$ cat src/rtl/alu_result_fifo_if.sv
// -----------------------------------------------------------------------------
// alu_result_fifo_if
//   Handshake bundle between an ALU output register (producer), the result
//   FIFO, and the consumer that drains it.
//   Producer side : in_valid, r_in, c_in, z_in, n_in, v_in
//   Consumer side : out_ready (from consumer), out_valid, r_out, c_out, z_out,
//                   n_out, v_out (to consumer)
//   Modports:
//     master - environment view (drives push data and out_ready)
//     slave  - FIFO view (drives head entry and out_valid)
// -----------------------------------------------------------------------------
interface alu_result_fifo_if #(
  parameter int N = 2
);
  logic         in_valid;
  logic [N-1:0] r_in;
  logic         c_in;
  logic         z_in;
  logic         n_in;
  logic         v_in;

  logic         out_ready;
  logic         out_valid;
  logic [N-1:0] r_out;
  logic         c_out;
  logic         z_out;
  logic         n_out;
  logic         v_out;

  modport master (
    output in_valid, r_in, c_in, z_in, n_in, v_in, out_ready,
    input  out_valid, r_out, c_out, z_out, n_out, v_out
  );

  modport slave (
    input  in_valid, r_in, c_in, z_in, n_in, v_in, out_ready,
    output out_valid, r_out, c_out, z_out, n_out, v_out
  );
endinterface

$ cat src/rtl/alu_result_fifo.sv
// -----------------------------------------------------------------------------
// alu_result_fifo
//   Captures ALU result r and flags {c,z,n,v} into a DEPTH-entry FIFO so the
//   ALU issue rate is decoupled from the consumer rate. Drops on a full FIFO
//   are reported through a sticky overflow bit.
//
// Parameters
//   N      result width (must match the ALU)
//   DEPTH  number of entries, power of 2, >= 2
//
// Ports
//   clk, rst      single rising-edge clock, synchronous active-high reset
//   bus (slave)   push side (in_valid, r_in, flags) and pop side
//                 (out_ready, out_valid, r_out, flags)
//   clr_ovf       clears overflow next edge (a new drop wins)
//   full, empty   occupancy status decoded from the occupancy state
//   count         occupancy 0..DEPTH
//   overflow      sticky: a push was dropped
//   sticky_flags  OR of {c,z,n,v} over accepted pushes  (STICKY_FLAGS_EN)
//   clr_sticky    clears sticky_flags next edge          (STICKY_FLAGS_EN)
//
// Build option
//   STICKY_FLAGS_EN - when defined, adds sticky_flags/clr_sticky. FIFO
//   behaviour is identical either way.
// -----------------------------------------------------------------------------
module alu_result_fifo #(
  parameter int N     = 2,
  parameter int DEPTH = 4
) (
  input  logic                   clk,
  input  logic                   rst,
  alu_result_fifo_if.slave       bus,
  input  logic                   clr_ovf,
  output logic                   full,
  output logic                   empty,
  output logic [$clog2(DEPTH):0] count,
  output logic                   overflow
`ifdef STICKY_FLAGS_EN
  ,
  output logic [3:0]             sticky_flags,
  input  logic                   clr_sticky
`endif
);

  localparam int PTR_W = $clog2(DEPTH);
  localparam int CNT_W = PTR_W + 1;
  localparam int ENT_W = N + 4;

  typedef enum logic [1:0] {
    ST_EMPTY   = 2'd0,
    ST_PARTIAL = 2'd1,
    ST_FULL    = 2'd2
  } occ_state_t;

  occ_state_t       state_reg, state_next;
  logic [PTR_W-1:0] wr_ptr_reg, rd_ptr_reg;
  logic [CNT_W-1:0] count_reg, count_next;
  logic             overflow_reg;

  logic [ENT_W-1:0] mem [DEPTH];
  logic [ENT_W-1:0] entry_in;
  logic [ENT_W-1:0] entry_head;

  logic push;
  logic pop;
  logic drop;

  // Status decoded from the registered occupancy state.
  assign empty         = (state_reg == ST_EMPTY);
  assign full          = (state_reg == ST_FULL);
  assign bus.out_valid = !empty;
  assign count         = count_reg;
  assign overflow      = overflow_reg;

  assign pop  = bus.out_valid & bus.out_ready;
  // A full FIFO still accepts a push when the head leaves in the same cycle.
  assign push = bus.in_valid & (!full | pop);
  assign drop = bus.in_valid & full & !pop;

  assign entry_in   = {bus.r_in, bus.c_in, bus.z_in, bus.n_in, bus.v_in};
  assign entry_head = mem[rd_ptr_reg];

  // Head is masked when empty so the consumer never sees stale storage.
  assign bus.r_out = bus.out_valid ? entry_head[ENT_W-1:4] : '0;
  assign bus.c_out = bus.out_valid & entry_head[3];
  assign bus.z_out = bus.out_valid & entry_head[2];
  assign bus.n_out = bus.out_valid & entry_head[1];
  assign bus.v_out = bus.out_valid & entry_head[0];

  assign count_next = count_reg + CNT_W'(push) - CNT_W'(pop);

  // Storage: not reset; the pointers define what is valid.
  always_ff @(posedge clk) begin
    if (!rst && push) begin
      mem[wr_ptr_reg] <= entry_in;
    end
  end

  always_ff @(posedge clk) begin
    if (rst) begin
      state_reg    <= ST_EMPTY;
      wr_ptr_reg   <= '0;
      rd_ptr_reg   <= '0;
      count_reg    <= '0;
      overflow_reg <= 1'b0;
    end else begin
      state_reg <= state_next;
      count_reg <= count_next;
      // Power-of-2 depth: pointers wrap without explicit compare.
      if (push) wr_ptr_reg <= wr_ptr_reg + PTR_W'(1);
      if (pop)  rd_ptr_reg <= rd_ptr_reg + PTR_W'(1);
      if (drop) begin
        overflow_reg <= 1'b1;
      end else if (clr_ovf) begin
        overflow_reg <= 1'b0;
      end
    end
  end

  // Occupancy changes by at most one per cycle, so EMPTY and FULL are only
  // ever connected through PARTIAL, even for DEPTH=2.
  always_comb begin
    state_next = state_reg;
    case (state_reg)
      ST_EMPTY: begin
        if (push) state_next = ST_PARTIAL;
      end
      ST_PARTIAL: begin
        if (count_next == CNT_W'(DEPTH)) begin
          state_next = ST_FULL;
        end else if (count_next == '0) begin
          state_next = ST_EMPTY;
        end
      end
      ST_FULL: begin
        if (pop && !push) state_next = ST_PARTIAL;
      end
      default: state_next = ST_EMPTY;
    endcase
  end

`ifdef STICKY_FLAGS_EN
  logic [3:0] sticky_reg;
  logic [3:0] flags_in;

  assign flags_in     = {bus.c_in, bus.z_in, bus.n_in, bus.v_in};
  assign sticky_flags = sticky_reg;

  // Per-flag accumulator; only accepted pushes contribute, and an
  // accumulating push takes precedence over a same-cycle clear.
  generate
    for (genvar gi = 0; gi < 4; gi++) begin : g_sticky
      always_ff @(posedge clk) begin
        if (rst) begin
          sticky_reg[gi] <= 1'b0;
        end else if (push) begin
          sticky_reg[gi] <= sticky_reg[gi] | flags_in[gi];
        end else if (clr_sticky) begin
          sticky_reg[gi] <= 1'b0;
        end
      end
    end
  endgenerate
`endif

endmodule

$ cat src/flat_wrapper.sv
// flat-port wrapper written by rule: the top's interface ports become plain ports
module alu_result_fifo_flat 
#(
  parameter int N     = 2,
  parameter int DEPTH = 4
)
  (clk, rst, clr_ovf, full, empty, count, overflow, bus_in_valid, bus_r_in, bus_c_in, bus_z_in, bus_n_in, bus_v_in, bus_out_ready, bus_out_valid, bus_r_out, bus_c_out, bus_z_out, bus_n_out, bus_v_out);
  alu_result_fifo_if #(.N(N)) bus_i ();
  input  logic clk;
  input  logic rst;
  input  logic clr_ovf;
  output logic full;
  output logic empty;
  output logic [$clog2(DEPTH):0] count;
  output logic overflow;
  input wire logic [$bits(bus_i.in_valid)-1:0] bus_in_valid;
  input wire logic [$bits(bus_i.r_in)-1:0] bus_r_in;
  input wire logic [$bits(bus_i.c_in)-1:0] bus_c_in;
  input wire logic [$bits(bus_i.z_in)-1:0] bus_z_in;
  input wire logic [$bits(bus_i.n_in)-1:0] bus_n_in;
  input wire logic [$bits(bus_i.v_in)-1:0] bus_v_in;
  input wire logic [$bits(bus_i.out_ready)-1:0] bus_out_ready;
  output wire logic [$bits(bus_i.out_valid)-1:0] bus_out_valid;
  output wire logic [$bits(bus_i.r_out)-1:0] bus_r_out;
  output wire logic [$bits(bus_i.c_out)-1:0] bus_c_out;
  output wire logic [$bits(bus_i.z_out)-1:0] bus_z_out;
  output wire logic [$bits(bus_i.n_out)-1:0] bus_n_out;
  output wire logic [$bits(bus_i.v_out)-1:0] bus_v_out;
  assign bus_i.in_valid = bus_in_valid;
  assign bus_i.r_in = bus_r_in;
  assign bus_i.c_in = bus_c_in;
  assign bus_i.z_in = bus_z_in;
  assign bus_i.n_in = bus_n_in;
  assign bus_i.v_in = bus_v_in;
  assign bus_i.out_ready = bus_out_ready;
  assign bus_out_valid = bus_i.out_valid;
  assign bus_r_out = bus_i.r_out;
  assign bus_c_out = bus_i.c_out;
  assign bus_z_out = bus_i.z_out;
  assign bus_n_out = bus_i.n_out;
  assign bus_v_out = bus_i.v_out;
  alu_result_fifo #(.N(N), .DEPTH(DEPTH)) u_core (.clk(clk), .rst(rst), .bus(bus_i), .clr_ovf(clr_ovf), .full(full), .empty(empty), .count(count), .overflow(overflow));
endmodule
$ cat config.mk
export PLATFORM = ihp-sg13g2
export DESIGN_NAME = alu_result_fifo_flat
export DESIGN_NICKNAME = d
export VERILOG_FILES = /design/src/rtl/alu_result_fifo_if.sv /design/src/rtl/alu_result_fifo.sv /design/src/flat_wrapper.sv
export SDC_FILE = /design/constraint.sdc
export NUM_CORES = 1
export LEC_CHECK = 0
export ABC_AREA = 1
export BUFFER_PORTS_ARGS = -buffer_cell sg13g2_buf_2
export CAP_MARGIN = 15
export CORE_ASPECT_RATIO = 0.5
export CORE_MARGIN = 18
export CORE_UTILIZATION = 30
export DETAILED_ROUTE_END_ITERATION = 10
export GPL_ROUTABILITY_DRIVEN = 0
export GPL_TIMING_DRIVEN = 0
export SYNTH_ARGS = -nofsm -noshare
export SYNTH_HDL_FRONTEND = slang
export SYNTH_SLANG_ARGS = --single-unit
$ cat constraint.sdc
create_clock -name clk -period 1 [get_ports clk]
set_input_delay 0.15 -clock clk [delete_from_list [all_inputs] [get_ports clk]]
set_output_delay 0.15 -clock clk [all_outputs]
set_load 0.005 [all_outputs]
$ cat ihp-sg13g2_excerpts/config.mk
# Some lines of ihp-sg13g2/config.mk
# The design's config.mk overrides what is set with ?=.
export DONT_USE_CELLS += \
sg13g2_lgcp_1 \
sg13g2_sighold \
sg13g2_slgcp_1 \
sg13g2_dfrbp_2
export MIN_ROUTING_LAYER    ?= Metal2
export MAX_ROUTING_LAYER    ?= Metal5
$ cat ihp-sg13g2_excerpts/tech.lef
# Some lines of ihp-sg13g2/lef/sg13g2_tech.lef
LAYER Metal2
  TYPE ROUTING ;
  DIRECTION VERTICAL ;
  PITCH 0.48 ;
  WIDTH 0.20 ;
END Metal2
LAYER Metal3
  TYPE ROUTING ;
  DIRECTION HORIZONTAL ;
  PITCH 0.42 ;
  WIDTH 0.20 ;
END Metal3
LAYER Metal4
  TYPE ROUTING ;
  DIRECTION VERTICAL ;
  PITCH 0.48 ;
  WIDTH 0.20 ;
END Metal4
LAYER Metal5
  TYPE ROUTING ;
  DIRECTION HORIZONTAL ;
  PITCH 0.42 ;
  WIDTH 0.20 ;
END Metal5
# Some lines of ihp-sg13g2/lef/sg13g2_stdcell.lef
SITE CoreSite
  CLASS CORE ;
  SIZE 0.48 BY 3.78 ;
END CoreSite
$ cat ihp-sg13g2_excerpts/setRC.tcl
# Some lines of ihp-sg13g2/setRC.tcl
# kohm/um and pF/um, for estimates until the routed wires are extracted.
set_layer_rc -layer Metal2 -resistance 2.53519E-03 -capacitance 1.69121E-04
set_layer_rc -layer Metal3 -resistance 1.54329E-03 -capacitance 1.82832E-04
set_layer_rc -layer Metal4 -resistance 6.31424E-04 -capacitance 1.66454E-04
set_layer_rc -layer Metal5 -resistance 6.84051E-04 -capacitance 8.57431E-05
set_wire_rc -signal -resistance 2.07259E-03 -capacitance 1.73072E-04
set_wire_rc -clock -resistance 2.48603E-03 -capacitance 1.44812E-04
$ cat ihp-sg13g2_excerpts/cells.lib
/* Parts of the Liberty data used for synthesis and timing (excerpt, values as in the source).
   Cells: for some kinds of gate, the type with the most total area after synthesis (run 1). Some
   cells of the worst setup path after layout (run 1) are included. Some of that path's arcs have
   their delay table, in full. Other cells, attributes and tables are omitted. */
/* ihp-sg13g2/lib/sg13g2_stdcell_typ_1p20V_25C.lib */
library (sg13g2_stdcell_typ_1p20V_25C) {
  delay_model : table_lookup;
  capacitive_load_unit (1,pf);
  leakage_power_unit : "1pW";
  time_unit : "1ns";
  voltage_unit : "1V";
  input_threshold_pct_fall : 50;
  input_threshold_pct_rise : 50;
  nom_temperature : 25;
  nom_voltage : 1.2;
  output_threshold_pct_fall : 50;
  output_threshold_pct_rise : 50;
  slew_lower_threshold_pct_fall : 20;
  slew_lower_threshold_pct_rise : 20;
  slew_upper_threshold_pct_fall : 80;
  slew_upper_threshold_pct_rise : 80;
  operating_conditions (sg13g2_stdcell_typ_1p20V_25C) {
    process : 1;
    temperature : 25;
    voltage : 1.2;
  }
  lu_table_template (TIMING_DELAY_7x7ds1) {
    variable_1 : input_net_transition;
    variable_2 : total_output_net_capacitance;
  }
  cell (sg13g2_a21oi_1) {
    area : 9.072;
    cell_leakage_power : 114.477;
    pin (Y) {
      direction : "output";
      function : "!((A1*A2)+B1)";
      max_capacitance : 0.3;
    }
    pin (A1) {
      direction : "input";
      capacitance : 0.00301392;
    }
    pin (A2) {
      direction : "input";
      capacitance : 0.00304949;
    }
    pin (B1) {
      direction : "input";
      capacitance : 0.00287829;
    }
  }
  cell (sg13g2_buf_8) {
    area : 23.5872;
    pin (X) {
      direction : "output";
      function : "A";
      max_capacitance : 2.4;
      timing () {
        related_pin : "A";
        timing_sense : positive_unate;
        timing_type : combinational;
        cell_fall (TIMING_DELAY_7x7ds1) {
          index_1 ("0.0186, 0.0966, 0.174, 0.3294, 0.6408, 1.263, 2.5074");
          index_2 ("0.001, 0.1872, 0.312, 0.5184, 0.864, 1.44, 2.4");
          values ( \
            "0.0630408, 0.128584, 0.164302, 0.222447, 0.319423, 0.480942, 0.749679", \
            "0.100198, 0.166951, 0.202729, 0.260967, 0.357986, 0.519298, 0.787991", \
            "0.124937, 0.193854, 0.229647, 0.287936, 0.384826, 0.546217, 0.814808", \
            "0.160674, 0.234479, 0.270332, 0.328381, 0.425315, 0.58644, 0.855168", \
            "0.209615, 0.292884, 0.329405, 0.386781, 0.483137, 0.643491, 0.912004", \
            "0.270826, 0.368124, 0.405768, 0.465241, 0.5607, 0.720198, 0.98756", \
            "0.347584, 0.465706, 0.509064, 0.569767, 0.666411, 0.82741, 1.09411" \
          );
        }
      }
    }
    pin (A) {
      direction : "input";
      capacitance : 0.00856578;
    }
  }
  cell (sg13g2_dfrbpq_1) {
    area : 48.9888;
    cell_leakage_power : 510.516;
    pin (Q) {
      direction : "output";
      function : "IQ";
      max_capacitance : 0.3;
    }
    pin (CLK) {
      direction : "input";
      capacitance : 0.00276968;
    }
    pin (D) {
      direction : "input";
      capacitance : 0.00141962;
    }
    pin (RESET_B) {
      direction : "input";
      capacitance : 0.00508666;
    }
    ff (IQ,IQN) {
      clear : "RESET_B'";
      clocked_on : "CLK";
      next_state : "D";
    }
  }
  cell (sg13g2_dfrbpq_2) {
    area : 50.8032;
    pin (Q) {
      direction : "output";
      function : "IQ";
      max_capacitance : 0.6;
      timing () {
        related_pin : "CLK";
        timing_sense : non_unate;
        timing_type : rising_edge;
        cell_rise (TIMING_DELAY_7x7ds1) {
          index_1 ("0.0186, 0.0966, 0.174, 0.3294, 0.6408, 1.263, 2.5074");
          index_2 ("0.001, 0.0468, 0.078, 0.1296, 0.216, 0.36, 0.6");
          values ( \
            "0.167479, 0.239245, 0.282804, 0.354412, 0.474129, 0.673521, 1.006", \
            "0.205028, 0.276785, 0.320311, 0.392013, 0.511729, 0.711206, 1.04357", \
            "0.230715, 0.302456, 0.345941, 0.417511, 0.537241, 0.736556, 1.0695", \
            "0.269105, 0.340814, 0.384362, 0.455974, 0.575667, 0.774967, 1.10725", \
            "0.3243, 0.396061, 0.439583, 0.511148, 0.630938, 0.830225, 1.16242", \
            "0.400433, 0.47233, 0.515871, 0.587529, 0.707205, 0.906748, 1.23883", \
            "0.502744, 0.575123, 0.618683, 0.690349, 0.810033, 1.00941, 1.34157" \
          );
        }
      }
    }
    pin (CLK) {
      direction : "input";
      capacitance : 0.00277906;
    }
    pin (D) {
      direction : "input";
      capacitance : 0.00142328;
    }
    pin (RESET_B) {
      direction : "input";
      capacitance : 0.00513072;
    }
    ff (IQ,IQN) {
      clear : "RESET_B'";
      clocked_on : "CLK";
      next_state : "D";
    }
  }
  cell (sg13g2_inv_1) {
    area : 5.4432;
    cell_leakage_power : 63.0032;
    pin (Y) {
      direction : "output";
      function : "!(A)";
      max_capacitance : 0.3;
    }
    pin (A) {
      direction : "input";
      capacitance : 0.00286745;
    }
  }
  cell (sg13g2_nand2_1) {
    area : 7.2576;
    cell_leakage_power : 81.2456;
    pin (Y) {
      direction : "output";
      function : "!(A*B)";
      max_capacitance : 0.3;
    }
    pin (A) {
      direction : "input";
      capacitance : 0.00288593;
    }
    pin (B) {
      direction : "input";
      capacitance : 0.00297812;
    }
  }
  cell (sg13g2_nor3_2) {
    area : 16.3296;
    pin (Y) {
      direction : "output";
      function : "!(A+B+C)";
      max_capacitance : 0.6;
      timing () {
        related_pin : "C";
        timing_sense : negative_unate;
        timing_type : combinational;
        cell_rise (TIMING_DELAY_7x7ds1) {
          index_1 ("0.0186, 0.0966, 0.174, 0.3294, 0.6408, 1.263, 2.5074");
          index_2 ("0.001, 0.0468, 0.078, 0.1296, 0.216, 0.36, 0.6");
          values ( \
            "0.0462979, 0.253526, 0.390759, 0.617562, 0.997037, 1.62928, 2.68308", \
            "0.0695274, 0.282839, 0.420789, 0.648393, 1.02916, 1.66096, 2.71514", \
            "0.0837911, 0.313448, 0.451341, 0.678827, 1.05892, 1.69223, 2.74592", \
            "0.103388, 0.372808, 0.514885, 0.74282, 1.1224, 1.75539, 2.80949", \
            "0.131708, 0.469908, 0.631673, 0.872589, 1.25616, 1.88833, 2.94145", \
            "0.171893, 0.606864, 0.806901, 1.08925, 1.50625, 2.1514, 3.20189", \
            "0.229713, 0.794729, 1.05377, 1.40776, 1.91268, 2.63493, 3.73142" \
          );
        }
      }
    }
    pin (A) {
      direction : "input";
      capacitance : 0.00575969;
    }
    pin (B) {
      direction : "input";
      capacitance : 0.0057518;
    }
    pin (C) {
      direction : "input";
      capacitance : 0.00557185;
    }
  }
  cell (sg13g2_o21ai_1) {
    area : 9.072;
    cell_leakage_power : 126.64;
    pin (Y) {
      direction : "output";
      function : "!((A1+A2)*B1)";
      max_capacitance : 0.3;
    }
    pin (A1) {
      direction : "input";
      capacitance : 0.00337155;
    }
    pin (A2) {
      direction : "input";
      capacitance : 0.0033406;
    }
    pin (B1) {
      direction : "input";
      capacitance : 0.00320963;
    }
  }
}
The excerpt's cells in the synthesized netlist (run 1)
Instances and area: dfrbpq_1 (count 36, total area 1763.6 um2); o21ai_1 (count 33, total area 299.4 um2); nand2_1 (count 38, total area 275.8 um2); a21oi_1 (count 18, total area 163.3 um2); inv_1 (count 24, total area 130.6 um2); nor3_2 (count 1, total area 16.3 um2); other types (15) (count 62, total area 584.2 um2); all cells (count 212, total area 3233.3 um2).

Cell delays on the worst setup path of the routed design (run 1)
With extracted wires. A load is pins plus wire; the timer also models wire resistance, so a delay can differ from the table's value at that load.

Kind: register to register. Clock arrival at the launching flip-flop: 0.1719 ns.

Arcs: dfrbpq_2 (timing arc CLK->Q, edge in and out rise->rise, input wire delay 0.0000 ns, slew at the input 0.0285 ns, output load 0.0166 pF, cell delay 0.1966 ns); nor2_2 (timing arc B->Y, edge in and out rise->fall, input wire delay 0.0001 ns, slew at the input 0.0465 ns, output load 0.0143 pF, cell delay 0.0472 ns); buf_8 (timing arc A->X, edge in and out fall->fall, input wire delay 0.0002 ns, slew at the input 0.0348 ns, output load 0.0213 pF, cell delay 0.0778 ns); nor3_2 (timing arc C->Y, edge in and out fall->rise, input wire delay 0.0003 ns, slew at the input 0.0237 ns, output load 0.0224 pF, cell delay 0.1449 ns); xnor2_1 (timing arc B->Y, edge in and out rise->rise, input wire delay 0.0003 ns, slew at the input 0.1709 ns, output load 0.0155 pF, cell delay 0.1936 ns); nand2_2 (timing arc A->Y, edge in and out rise->fall, input wire delay 0.0001 ns, slew at the input 0.1688 ns, output load 0.0105 pF, cell delay 0.0896 ns); nand2_2 (timing arc A->Y, edge in and out fall->rise, input wire delay 0.0001 ns, slew at the input 0.0654 ns, output load 0.0064 pF, cell delay 0.0410 ns); nand2_2 (timing arc A->Y, edge in and out rise->fall, input wire delay 0.0000 ns, slew at the input 0.0330 ns, output load 0.0099 pF, cell delay 0.0518 ns); nand2_2 (timing arc A->Y, edge in and out fall->rise, input wire delay 0.0001 ns, slew at the input 0.0490 ns, output load 0.0048 pF, cell delay 0.0339 ns); nand3_1 (timing arc A->Y, edge in and out rise->fall, input wire delay 0.0000 ns, slew at the input 0.0395 ns, output load 0.0042 pF, cell delay 0.0706 ns); nand2_1 (timing arc A->Y, edge in and out fall->rise, input wire delay 0.0000 ns, slew at the input 0.0648 ns, output load 0.0039 pF, cell delay 0.0450 ns).

Arrival: 1.1653 ns. Data required time: 1.0548 ns. Setup slack: -0.1105 ns.

==> impl_summary.log, run 1 <==
[metrics] total number of vias: 1728
[metrics] flip-flop count of the largest register after layout: 24
[metrics] area taken by flip-flops and latches: 0.00177 mm2
[metrics] delay contributed by the slowest stage of the critical path: 0.20 ns
[metrics] Setup Viol. Count Final: 34
[metrics] simple logic cell fraction of the synthesized area: 0.230
[metrics] share of post-route cells with drive strength above 1: 0.271
[metrics] count of cells along the worst hold path: 2
[metrics] GR Overflow Total: 0
[metrics] Yosys cell types: 21
[metrics] global-route Metal4 utilization: 0
[metrics] share of Yosys cell area claimed by the top area cell type: 0.545
[metrics] Compound-Gate Fraction of Synth Area: 0.147
[metrics] count of fill cells added during filler insertion: 633
[metrics] Most Crowded Layer GR: Metal2
[metrics] CTS clk-pin slew, worst paths: 0.03 ns
[metrics] area of the placeable core: 0.0105 mm2
[metrics] shortest period the worst path allows: 1.11 ns
[metrics] most area-consuming cells after synthesis: sg13g2_dfrbpq_1, sg13g2_o21ai_1, sg13g2_nand2_1
[metrics] final critical-path share of the clock period: 1.11
[metrics] largest buffer count on any clock path: 2
[metrics] final clock skew: 0.00408 ns
[metrics] detailed-placement wirelength estimate: 4.48 mm
[metrics] number of max-fanout violations in the final report: 0
[metrics] sequential element share of the synthesized area: 0.545
[metrics] area occupied by multi-input gates: 0.00134 mm2
[metrics] cell-by-cell trace of the critical path: nor2_2 -> buf_8 -> nor3_2 -> xnor2_1 -> nand2_2 -> nand2_2 -> nand2_2 -> nand2_2 -> nand3_1 -> nand2_1
[metrics] most common library cell in the layout ignoring fill and taps: sg13g2_tiehi
[metrics] Setup CP Type: reg -> reg
[metrics] root buffer selected by CTS: sg13g2_buf_8
[metrics] R2R cell count: 10
[metrics] total cell area at the placement stage: 0.00375 mm2
[metrics] largest net degree at the start of global routing: 9
[metrics] Critical-path top delay cell: sg13g2_dfrbpq_2
[metrics] category of the worst setup path capture point: flop
[metrics] synthesized netlist cell count: 212
[metrics] final setup TNS: -2.65 ns
[metrics] gr usage total: 0.0489
[metrics] largest vdd supply drop: 9460 uV
[metrics] final standard cell utilization of the core: 0.448
[metrics] finished layout cell area: 0.00471 mm2
[metrics] Total Nets Final: 338
[metrics] Fmax achieved: 0.900 GHz
[metrics] Slew Limit Fails: 0
[metrics] Worst Hold Margin: 0.135 ns
[metrics] Iteration-0 DRC Markers: 85
[metrics] initial standard-cell utilization of the core: 0.308
[metrics] number of max-cap violations: 0
[metrics] static leakage: 0.394 uW
[metrics] number of H-tree branching levels: 3
[metrics] DRT antenna net count: 0
[metrics] initial antenna violation count: 0
[metrics] arrival time reported for the critical path endpoint: 1.17 ns
[metrics] cell area after synthesis: 0.00323 mm2
[metrics] grt Metal3 use: 0.0674
[metrics] setup repair after global routing missed its margin: yes
[metrics] Metal2 capacity usage during global routing: 0.137
[metrics] Final Hold Vio Count: 0
[metrics] Hold-fix buffers, CTS: 0
[metrics] number of global-route vias before repair: 1706
[metrics] number of remaining DRC errors: 0
[metrics] worst-skew pair later-pin latency: 0.17 ns
[metrics] final routed wirelength across all metal layers: 7.02 mm
[metrics] via-per-instance ratio: 5.20
[metrics] first drt pass iteration count: 4
[metrics] violations in the final reports: setup timing
[metrics] area growth from synthesis to final layout: 45.8%
[metrics] final setup margin: -0.111 ns
[metrics] row count: 19
[metrics] most area-hungry cell type in the Yosys netlist: sg13g2_dfrbpq_1
[metrics] count of state elements after synthesis: 36
[metrics] largest fanout on the critical path: 4
[metrics] xor/xnor share of the synthesized area: 0.0135
[metrics] power density over cell area: 1000 mW/mm2
[metrics] Die Outline Area: 0.0200 mm2
[metrics] leading cell types in the layout, fill and taps excluded: sg13g2_tiehi, sg13g2_o21ai_1, sg13g2_dfrbpq_1
[metrics] status: complete, but fails checks
[metrics] DIE HEIGHT: 109 um
[metrics] clock tree from TritonCTS: done
[metrics] number of primary I/O pins: 24
[metrics] portion of netlist area occupied by mux cells: 0
[metrics] final antenna diode count: 0
[metrics] average cell area after synthesis: 15.3 um2
[metrics] largest family of logic cells by synthesized area: simple AND/OR/NAND/NOR gates
[metrics] transition time at the pin with the least slew margin: 0.171 ns
[metrics] kind of start point of the critical path: flop
[metrics] Max transition margin: 0.932
[metrics] Worst Path Required: 1.05 ns
[metrics] number of I/O port buffers: 22
[metrics] cell repeated most along the worst path: sg13g2_nand2_2
[metrics] number of buffers created by CTS: 9
[metrics] count of inserted tapcells: 0
[metrics] CTS sink cnt: 36
[metrics] wire length of the first global-routing pass: 10.8 mm
[metrics] Hold Path Class: in -> reg
[metrics] die extent in x: 183 um
[metrics] drt wl/cell: 21.1 um
[metrics] total of warnings raised by yosys: 1
[kinds of logic (layout without fill, tap and decap cells)]
logic type,Yosys count,after routing
buffers and inverters,32,117
other,1,36
AND/OR/NAND/NOR,88,88
AO/OA/AOI/OAI,52,52
XOR/XNOR,3,3
flip-flops,36,36
[timing repair]
| action | CTS | global route |
|---|---|---|
| pin swaps | 24 | 23 |
| setup buffers | 37 | 7 |
| gates cloned | 0 | 0 |
| hold endpoints to repair | 0 | 0 |
| resized for setup | 50 | 22 |
| endpoints found under the setup margin | 40 | 37 |
[power breakdown]
group          internal [uW]  switching [uW]
clock                    705             415
sequential              2400             122
combinational            547             536
total                   3650            1070
[synth_stat cells, drive strengths merged]
master	n
nand2b	13
tiehi	1
nor2	11
nand2	41
dfrbpq	36
inv	25
buf	7
a21oi	18
xnor2	2
nor2b	3
xor2	1
nand3	12
o21ai	33
and2	1
a21o	1
nor3	7
[per-stage QoR]
step,setup slack [ns],instances,total power [uW]
global route,-0.206,332,4950
floorplan,-0.0299,247,3010
detailed placement,-0.425,278,3280
global placement,-0.264,269,3230
CTS,-0.104,327,4630
finish,-0.111,332,4720
[worst max-delay path: cells and delay by family (launching register included)]
family / cells / cell delay, ns
and+or+nand+nor: 8 / 0.51
DFF: 1 / 0.20
xor gates and xnor gates: 1 / 0.19
buffers and inverters: 1 / 0.08
[routing by layer]
metal	wire length, um	vias to the layer above	part of all wire
Metal1	-	918	-
Metal2	4250	770	0.61
Metal3	2600	40	0.37
Metal4	165	0	0.024
Metal5	0	-	0
[cell type report]
class                   instances  share of cell area
clock buffers                  12              0.0497
repair buffers                 70               0.174
flip-flops and latches         36               0.375
clock inverters                 4             0.00462
multi-input cells             143               0.284
inverters                      25              0.0343
plain buffers                   6              0.0219
tie cells                      36              0.0554
[final timing paths]
check | from | end | slack [ns]
worst min-delay path | rst | u_core.rd_ptr_reg[1] | 0.14
worst min register to register | u_core.mem[2][2] | u_core.mem[2][2] | 0.29
worst max register to register | u_core.state_reg[1] | u_core.state_reg[1] | -0.11
worst max-delay path | u_core.state_reg[1] | u_core.state_reg[1] | -0.11
(Power assumes the default switching activity.)
==> run 2, diff against run 1 <==
ABC_AREA = unset   (was 1)
==> run 2 against run 1 <==
The flow still finishes with violations (setup timing). Clock skew shrank 0.0026 ns. Maximum frequency increased by 7.9%. Non-clock buffer count down 28. Count of clock-buffer cells in the layout fell by 3. Clock power decreased by 5%. Core utilization fell by 4.9 points. First-iteration DRC count down 19%. Largest cell class unchanged. Largest power group unchanged.
==> impl_summary.log, run 2 <==
[metrics] power density over cell area: 1010 mW/mm2 (+1.0%)
[metrics] violations in the final reports: setup timing
[metrics] Hold-fix buffers, CTS: 0 (unchanged)
[metrics] final clock skew: 0.00149 ns (-0.00259 ns)
[metrics] most common library cell in the layout ignoring fill and taps: sg13g2_tiehi
[metrics] Compound-Gate Fraction of Synth Area: 0.0419 (-0.105)
[metrics] kind of start point of the critical path: flop
[metrics] simple logic cell fraction of the synthesized area: 0.126 (-0.104)
[metrics] count of inserted tapcells: 0 (unchanged)
[metrics] category of the worst setup path capture point: primary output
[metrics] synthesized netlist cell count: 156 (-26%)
[metrics] final routed wirelength across all metal layers: 5.50 mm (-22%)
[metrics] number of max-fanout violations in the final report: 0 (unchanged)
[metrics] worst-skew pair later-pin latency: 0.17 ns (about the same)
[metrics] R2R cell count: 7 (-3)
[metrics] CTS clk-pin slew, worst paths: 0.03 ns (about the same)
[metrics] area of the placeable core: 0.0107 mm2 (+1.3%)
[metrics] Final Hold Vio Count: 0 (unchanged)
[metrics] total cell area at the placement stage: 0.00382 mm2 (+1.7%)
[metrics] Die Outline Area: 0.0204 mm2 (+2.2%)
[metrics] cell area after synthesis: 0.00333 mm2 (+3.0%)
[metrics] gr usage total: 0.0396 (-0.00933)
[metrics] final standard cell utilization of the core: 0.399 (-0.0492)
[metrics] root buffer selected by CTS: sg13g2_buf_8
[metrics] transition time at the pin with the least slew margin: 0.203 ns (+0.0320 ns)
[metrics] number of primary I/O pins: 24 (unchanged)
[metrics] Yosys cell types: 25 (+19%)
[metrics] count of state elements after synthesis: 36 (unchanged)
[metrics] drt wl/cell: 22.7 um (+7.4%)
[metrics] Iteration-0 DRC Markers: 69 (-19%)
[metrics] Non-Filler Instances: 242 (-27%)
[metrics] share of post-route cells with drive strength above 1: 0.260 (-0.0108)
[metrics] detailed-placement wirelength estimate: 4.11 mm (-8.2%)
[metrics] number of buffers created by CTS: 9 (unchanged)
[metrics] end of the worst register-to-register path: u_core.mem[1][3]
[metrics] average cell area after synthesis: 21.3 um2 (+40%)
[metrics] number of max-cap violations: 0 (unchanged)
[metrics] Worst Hold Endpoint: u_core.mem[3][2]
[metrics] final antenna diode count: 0 (unchanged)
[metrics] count of cells along the worst hold path: 2 (unchanged)
[metrics] die extent in x: 185 um (+1.2%)
[metrics] Post-synth top cells: sg13g2_dfrbpq_1, sg13g2_mux2_1, sg13g2_nor2_1, sg13g2_inv_1
[metrics] largest vdd supply drop: 4930 uV (-48%)
[metrics] clock tree from TritonCTS: done
[metrics] via-per-instance ratio: 5.26 (+1.1%)
[metrics] initial standard-cell utilization of the core: 0.313 (+0.00505)
[metrics] wire length of the first global-routing pass: 9.05 mm (-16%)
[metrics] number of H-tree branching levels: 3 (unchanged)
[metrics] Primary FF master, synth: sg13g2_dfrbpq_1
[metrics] CTS sink cnt: 36 (unchanged)
[metrics] portion of netlist area occupied by mux cells: 0.208 (+0.208)
[metrics] initial antenna violation count: 0 (unchanged)
[metrics] Slew Limit Fails: 0 (unchanged)
[metrics] most area-consuming cells after synthesis: sg13g2_dfrbpq_1, sg13g2_mux2_1, sg13g2_mux4_1
[metrics] hold path startpoint: bus_z_in
[metrics] static leakage: 0.426 uW (+8.1%)
[metrics] finished layout cell area: 0.00425 mm2 (-9.8%)
[metrics] most area-hungry cell type in the Yosys netlist: sg13g2_dfrbpq_1
[metrics] status: complete, but fails checks
[metrics] arrival time reported for the critical path endpoint: 0.88 ns (-0.29 ns)
[metrics] flip-flop count of the largest register after layout: 24 (unchanged)
[metrics] largest fanout on the critical path: 6 (+2)
[metrics] first drt pass iteration count: 4 (unchanged)
[metrics] Hold Path Class: in -> reg
[metrics] largest buffer count on any clock path: 2 (unchanged)
[metrics] DIE HEIGHT: 110 um (+0.99%)
[metrics] leading cell types in the layout, fill and taps excluded: sg13g2_tiehi, sg13g2_dfrbpq_1, sg13g2_buf_2
[metrics] Total Nets Final: 251 (-26%)
[metrics] final critical-path share of the clock period: 1.03 (-0.0811)
[metrics] Setup Viol. Count Final: 12 (-65%)
[metrics] setup repair after global routing missed its margin: yes
[metrics] share of Yosys cell area claimed by the top area cell type: 0.530 (-0.0157)
[metrics] Register-to-Register Setup Slack: -0.01 ns (+0.10 ns)
[metrics] Worst R2R Start: u_core.state_reg[0]
[metrics] xor/xnor share of the synthesized area: 0.0436 (+0.0301)
[metrics] sequential element share of the synthesized area: 0.530 (-0.0157)
[metrics] final setup margin: -0.0294 ns (+0.0811 ns)
[metrics] area growth from synthesis to final layout: 27.7%
[metrics] GR Overflow Total: 0 (unchanged)
[metrics] row count: 19 (unchanged)
[metrics] Fmax achieved: 0.971 GHz (+7.9%)
[metrics] largest net degree at the start of global routing: 9 (unchanged)
[metrics] DRT antenna net count: 0 (unchanged)
[metrics] total of warnings raised by yosys: 1 (unchanged)
[metrics] Max transition margin: 0.919 (-0.0128)
[metrics] number of placed instances, taps included: 218 (-22%)
[metrics] total number of vias: 1273 (-26%)
[metrics] number of I/O port buffers: 21 (-4.5%)
[metrics] number of global-route vias before repair: 1428 (-16%)
[metrics] shortest period the worst path allows: 1.03 ns (-0.0811 ns)
[metrics] Setup CP Type: reg -> out
[metrics] Worst Path Required: 0.85 ns (-0.20 ns)
[metrics] number of remaining DRC errors: 0 (unchanged)
[metrics] most common cell in the netlist: sg13g2_dfrbpq_1
[metrics] largest family of logic cells by synthesized area: multiplexers
[run 2: area by class of cell]
type,instances,area (um2)
plain buffers,7,74.4
clock buffers,9,212
clock inverters,4,21.8
fillers,654,6400
inverters,9,56.2
multi-input cells,100,1420
flip-flops and latches,36,1770
tie cells,36,261
repair buffers,41,437
[run 2: cells by family after synthesis]
group | count (synthesis)
AO/OA/AOI/OAI | 14
XOR/XNOR | 10
buffers and inverters | 19
flip-flops | 36
multiplexers | 31
other | 1
AND/OR/NAND/NOR | 45
[run 2: routing by layer]
layer,vias to the layer above,global-route usage,wire (um)
Metal2,550,0.101,3100
Metal4,0,0,63
Metal3,10,0.0619,2340
Metal1,713,-,-
Metal5,-,0,0
[run 2: worst max path at each step]
stage	startpoint	endpoint	slack [ns]	cells after the start
2_1_floorplan	u_core.state_reg[0]	u_core.mem[1][0]	-0.16	7
3_3_place_gp	u_core.state_reg[0]	u_core.mem[2][5]	-0.39	5
3_5_place_dp	u_core.state_reg[0]	u_core.mem[2][5]	-0.59	6
4_1_cts	u_core.state_reg[0]	u_core.mem[2][5]	-0.10	7
5_1_grt	flop	bus_c_out	-0.08	3
6_report	flop	bus_c_out	-0.03	3
[run 2: metrics by stage]
stage | power [uW] | hold slack (ns) | worst slack (ns) | TNS, ns
after floorplan | 3000 | 0.279 | -0.161 | -3.36
after global placement | 3160 | 0.308 | -0.385 | -8.48
after detailed placement | 3210 | 0.310 | -0.592 | -14.79
after CTS | 4330 | 0.187 | -0.102 | -2.36
after global routing | 4500 | 0.188 | -0.0817 | -1.59
final | 4300 | 0.198 | -0.0294 | -0.192
[run 2: timing repair]
item / CTS / global route
pin swaps: 7 / 7
setup endpoints to repair: 41 / 40
gates resized for setup: 13 / 11
setup buffers: 11 / 4
[run 2: report_power, final]
group / switching [uW] / total, uW / internal, uW
clock: 392 / 1060 / 671
sequential: 130 / 2550 / 2420
combinational: 253 / 686 / 432
total: 775 / 4300 / 3530
[run 2: critical path, stage by stage (launching register included)]
cell and delay, ns:
sg13g2_dfrbpq_2 0.29, sg13g2_mux4_1 0.27, sg13g2_and2_1 0.08, sg13g2_buf_2 0.07
==> run 3, diff against run 2 <==
CAP_MARGIN = unset   (was 15)
CORE_ASPECT_RATIO = 0.9   (was 0.5)
==> run 3 against run 2 <==
The flow still finishes with violations (setup timing). Highest routed layer unchanged. Cell count shrank 0.41%. Sequential share of layout area up 1.6 points. Global-route usage about the same. Maximum frequency decreased by 5.2%. Clock skew grew 0.0021 ns.
==> impl_summary.log, run 3 (synthesized netlist as in run 2, its figures left out) <==
[metrics] arrival time reported for the critical path endpoint: 0.94 ns (+0.06 ns)
[metrics] share of post-route cells with drive strength above 1: 0.245 (-0.0155)
[metrics] number of placed instances, taps included: 218 (unchanged)
[metrics] Hold Path Class: in -> reg
[metrics] number of buffers created by CTS: 9 (unchanged)
[metrics] kind of start point of the critical path: flop
[metrics] detailed-routing wirelength on Metal2: 3.11 mm (+0.36%)
[metrics] Die Outline Area: 0.0200 mm2 (-2.2%)
[metrics] Max transition margin: 0.926 (+0.00672)
[metrics] number of primary I/O pins: 24 (unchanged)
[metrics] number of max-cap violations: 0 (unchanged)
[metrics] GR Overflow Total: 0 (unchanged)
[metrics] largest net degree at the start of global routing: 9 (unchanged)
[metrics] routed wl Metal4: 26 um (-59%)
[metrics] number of global-route vias before repair: 1375 (-3.7%)
[metrics] final clock skew: 0.00363 ns (+0.00214 ns)
[metrics] number of remaining DRC errors: 0 (unchanged)
[metrics] Metal3 Routed Length: 2.24 mm (-4.2%)
[metrics] worst-skew pair later-pin latency: 0.22 ns (+0.05 ns)
[metrics] final antenna diode count: 0 (unchanged)
[metrics] root buffer selected by CTS: sg13g2_buf_4
[metrics] number of H-tree branching levels: 3 (unchanged)
[metrics] final setup margin: -0.0856 ns (-0.0562 ns)
[metrics] final critical-path share of the clock period: 1.09 (+0.0562)
[metrics] most common library cell in the layout ignoring fill and taps: sg13g2_tiehi
[metrics] largest fanout on the critical path: 6 (unchanged)
[metrics] Slew Limit Fails: 0 (unchanged)
[metrics] die extent in x: 147 um (-21%)
[metrics] Hold-fix buffers, CTS: 0 (unchanged)
[metrics] row count: 26 (+7)
[metrics] leading cell types in the layout, fill and taps excluded: sg13g2_tiehi, sg13g2_dfrbpq_1, sg13g2_buf_2
[metrics] initial standard-cell utilization of the core: 0.307 (-0.00570)
[metrics] static leakage: 0.439 uW (+3.2%)
[metrics] count of inserted tapcells: 0 (unchanged)
[metrics] delay contributed by the slowest stage of the critical path: 0.29 ns (about the same)
[metrics] cell-by-cell trace of the critical path: mux4_1 -> and2_1 -> buf_2
[metrics] wire length of the first global-routing pass: 8.45 mm (-6.7%)
[metrics] area growth from synthesis to final layout: 23.1%
[metrics] CTS clk-pin slew, worst paths: 0.04 ns (about the same)
[metrics] initial antenna violation count: 0 (unchanged)
[metrics] setup repair after global routing missed its margin: yes
[metrics] final routed wirelength across all metal layers: 5.37 mm (-2.3%)
[metrics] largest buffer count on any clock path: 2 (unchanged)
[metrics] gr usage total: 0.0396 (about the same)
[metrics] Non-Filler Instances: 241 (-0.41%)
[metrics] via-per-instance ratio: 5.18 (-1.5%)
[metrics] clock tree from TritonCTS: done
[metrics] Setup CP Type: reg -> out
[metrics] CTS sink cnt: 36 (unchanged)
[metrics] number of max-fanout violations in the final report: 0 (unchanged)
[metrics] area of the placeable core: 0.0109 mm2 (+1.9%)
[metrics] category of the worst setup path capture point: primary output
[metrics] power density over cell area: 946 mW/mm2 (-6.6%)
[metrics] number of I/O port buffers: 21 (unchanged)
[metrics] Final Hold Vio Count: 0 (unchanged)
[metrics] Worst Path Required: 0.85 ns (about the same)
[metrics] DIE HEIGHT: 136 um (+23%)
[metrics] Total Nets Final: 250 (-0.40%)
[metrics] first drt pass iteration count: 4 (unchanged)
[metrics] largest vdd supply drop: 6740 uV (+37%)
[metrics] minimum setup slack after placement: -0.576 ns (+0.0154 ns)
[metrics] transition time at the pin with the least slew margin: 0.186 ns (-0.0169 ns)
[metrics] Critical-path top delay cell: sg13g2_dfrbpq_2
[metrics] DRT antenna net count: 0 (unchanged)
[metrics] Fmax achieved: 0.921 GHz (-5.2%)
[metrics] drt wl/cell: 22.3 um (-1.9%)
[metrics] violations in the final reports: setup timing
[metrics] shortest period the worst path allows: 1.09 ns (+0.0562 ns)
[metrics] total number of vias: 1249 (-1.9%)
[metrics] status: complete, but fails checks
[metrics] Iteration-0 DRC Markers: 34 (-51%)
[metrics] flip-flop count of the largest register after layout: 24 (unchanged)
[metrics] Setup Viol. Count Final: 30 (+18)
[metrics] detailed-placement wirelength estimate: 3.91 mm (-4.7%)
run 3: worst paths after layout:
check	from	endpoint	slack [ns]	cells past startpoint
worst min register to register	u_core.mem[3][2]	u_core.mem[3][2]	0.32	1
worst max-delay path	flop	bus_c_out	-0.09	3
worst max register to register	u_core.state_reg[0]	u_core.mem[1][2]	-0.05	7
worst min-delay path	bus_r_in[0]	u_core.mem[2][4]	0.14	2
run 3: final cells by class:
class / count / area [um2]
plain buffers: 7 / 76.2
clock buffers: 9 / 131
clock inverters: 4 / 21.8
fillers: 685 / 6750
inverters: 9 / 54.4
multi-input cells: 100 / 1400
flip-flops and latches: 36 / 1770
tie cells: 36 / 261
repair buffers: 40 / 379
run 3: per-layer routing:
| layer | vias to the layer above | GRT usage | share of wire |
|---|---|---|---|
| Metal5 | - | 0 | 0 |
| Metal4 | 0 | 0 | 0.0048 |
| Metal3 | 4 | 0.0625 | 0.42 |
| Metal2 | 538 | 0.101 | 0.58 |
| Metal1 | 707 | - | - |
run 3: per-stage QoR:
step                      hold slack (ns)   util  total power (uW)  TNS, ns  instance area [um2]
after global placement              0.309  0.348              3170    -8.37                 3770
after global routing                0.121  0.378              4070    -3.21                 4100
after CTS                           0.129  0.375              3900    -3.23                 4070
after detailed placement            0.311  0.352              3200   -14.33                 3820
final                               0.144  0.378              3870    -1.12                 4100
after floorplan                     0.279      -              3000    -3.36                 3580
run 3: worst max-delay path: cells and delay by family, from the launching register on:
family,cells,cell delay [ns]
flip-flops,1,0.29
multiplexers,1,0.27
AND/OR/NAND/NOR,1,0.08
buffers and inverters,1,0.07
run 3: power by group:
group / internal (uW) / switching (uW) / total (uW)
clock network: 341 / 329 / 671
logic: 409 / 242 / 651
registers: 2420 / 134 / 2550
total: 3170 / 705 / 3870
run 3: repair_timing:
| item | 4_1_cts | 5_1_grt |
|---|---|---|
| endpoints found under the setup margin | 40 | 38 |
| pin swaps | 6 | 6 |
| gates resized for setup | 12 | 8 |
| setup buffers | 11 | 5 |
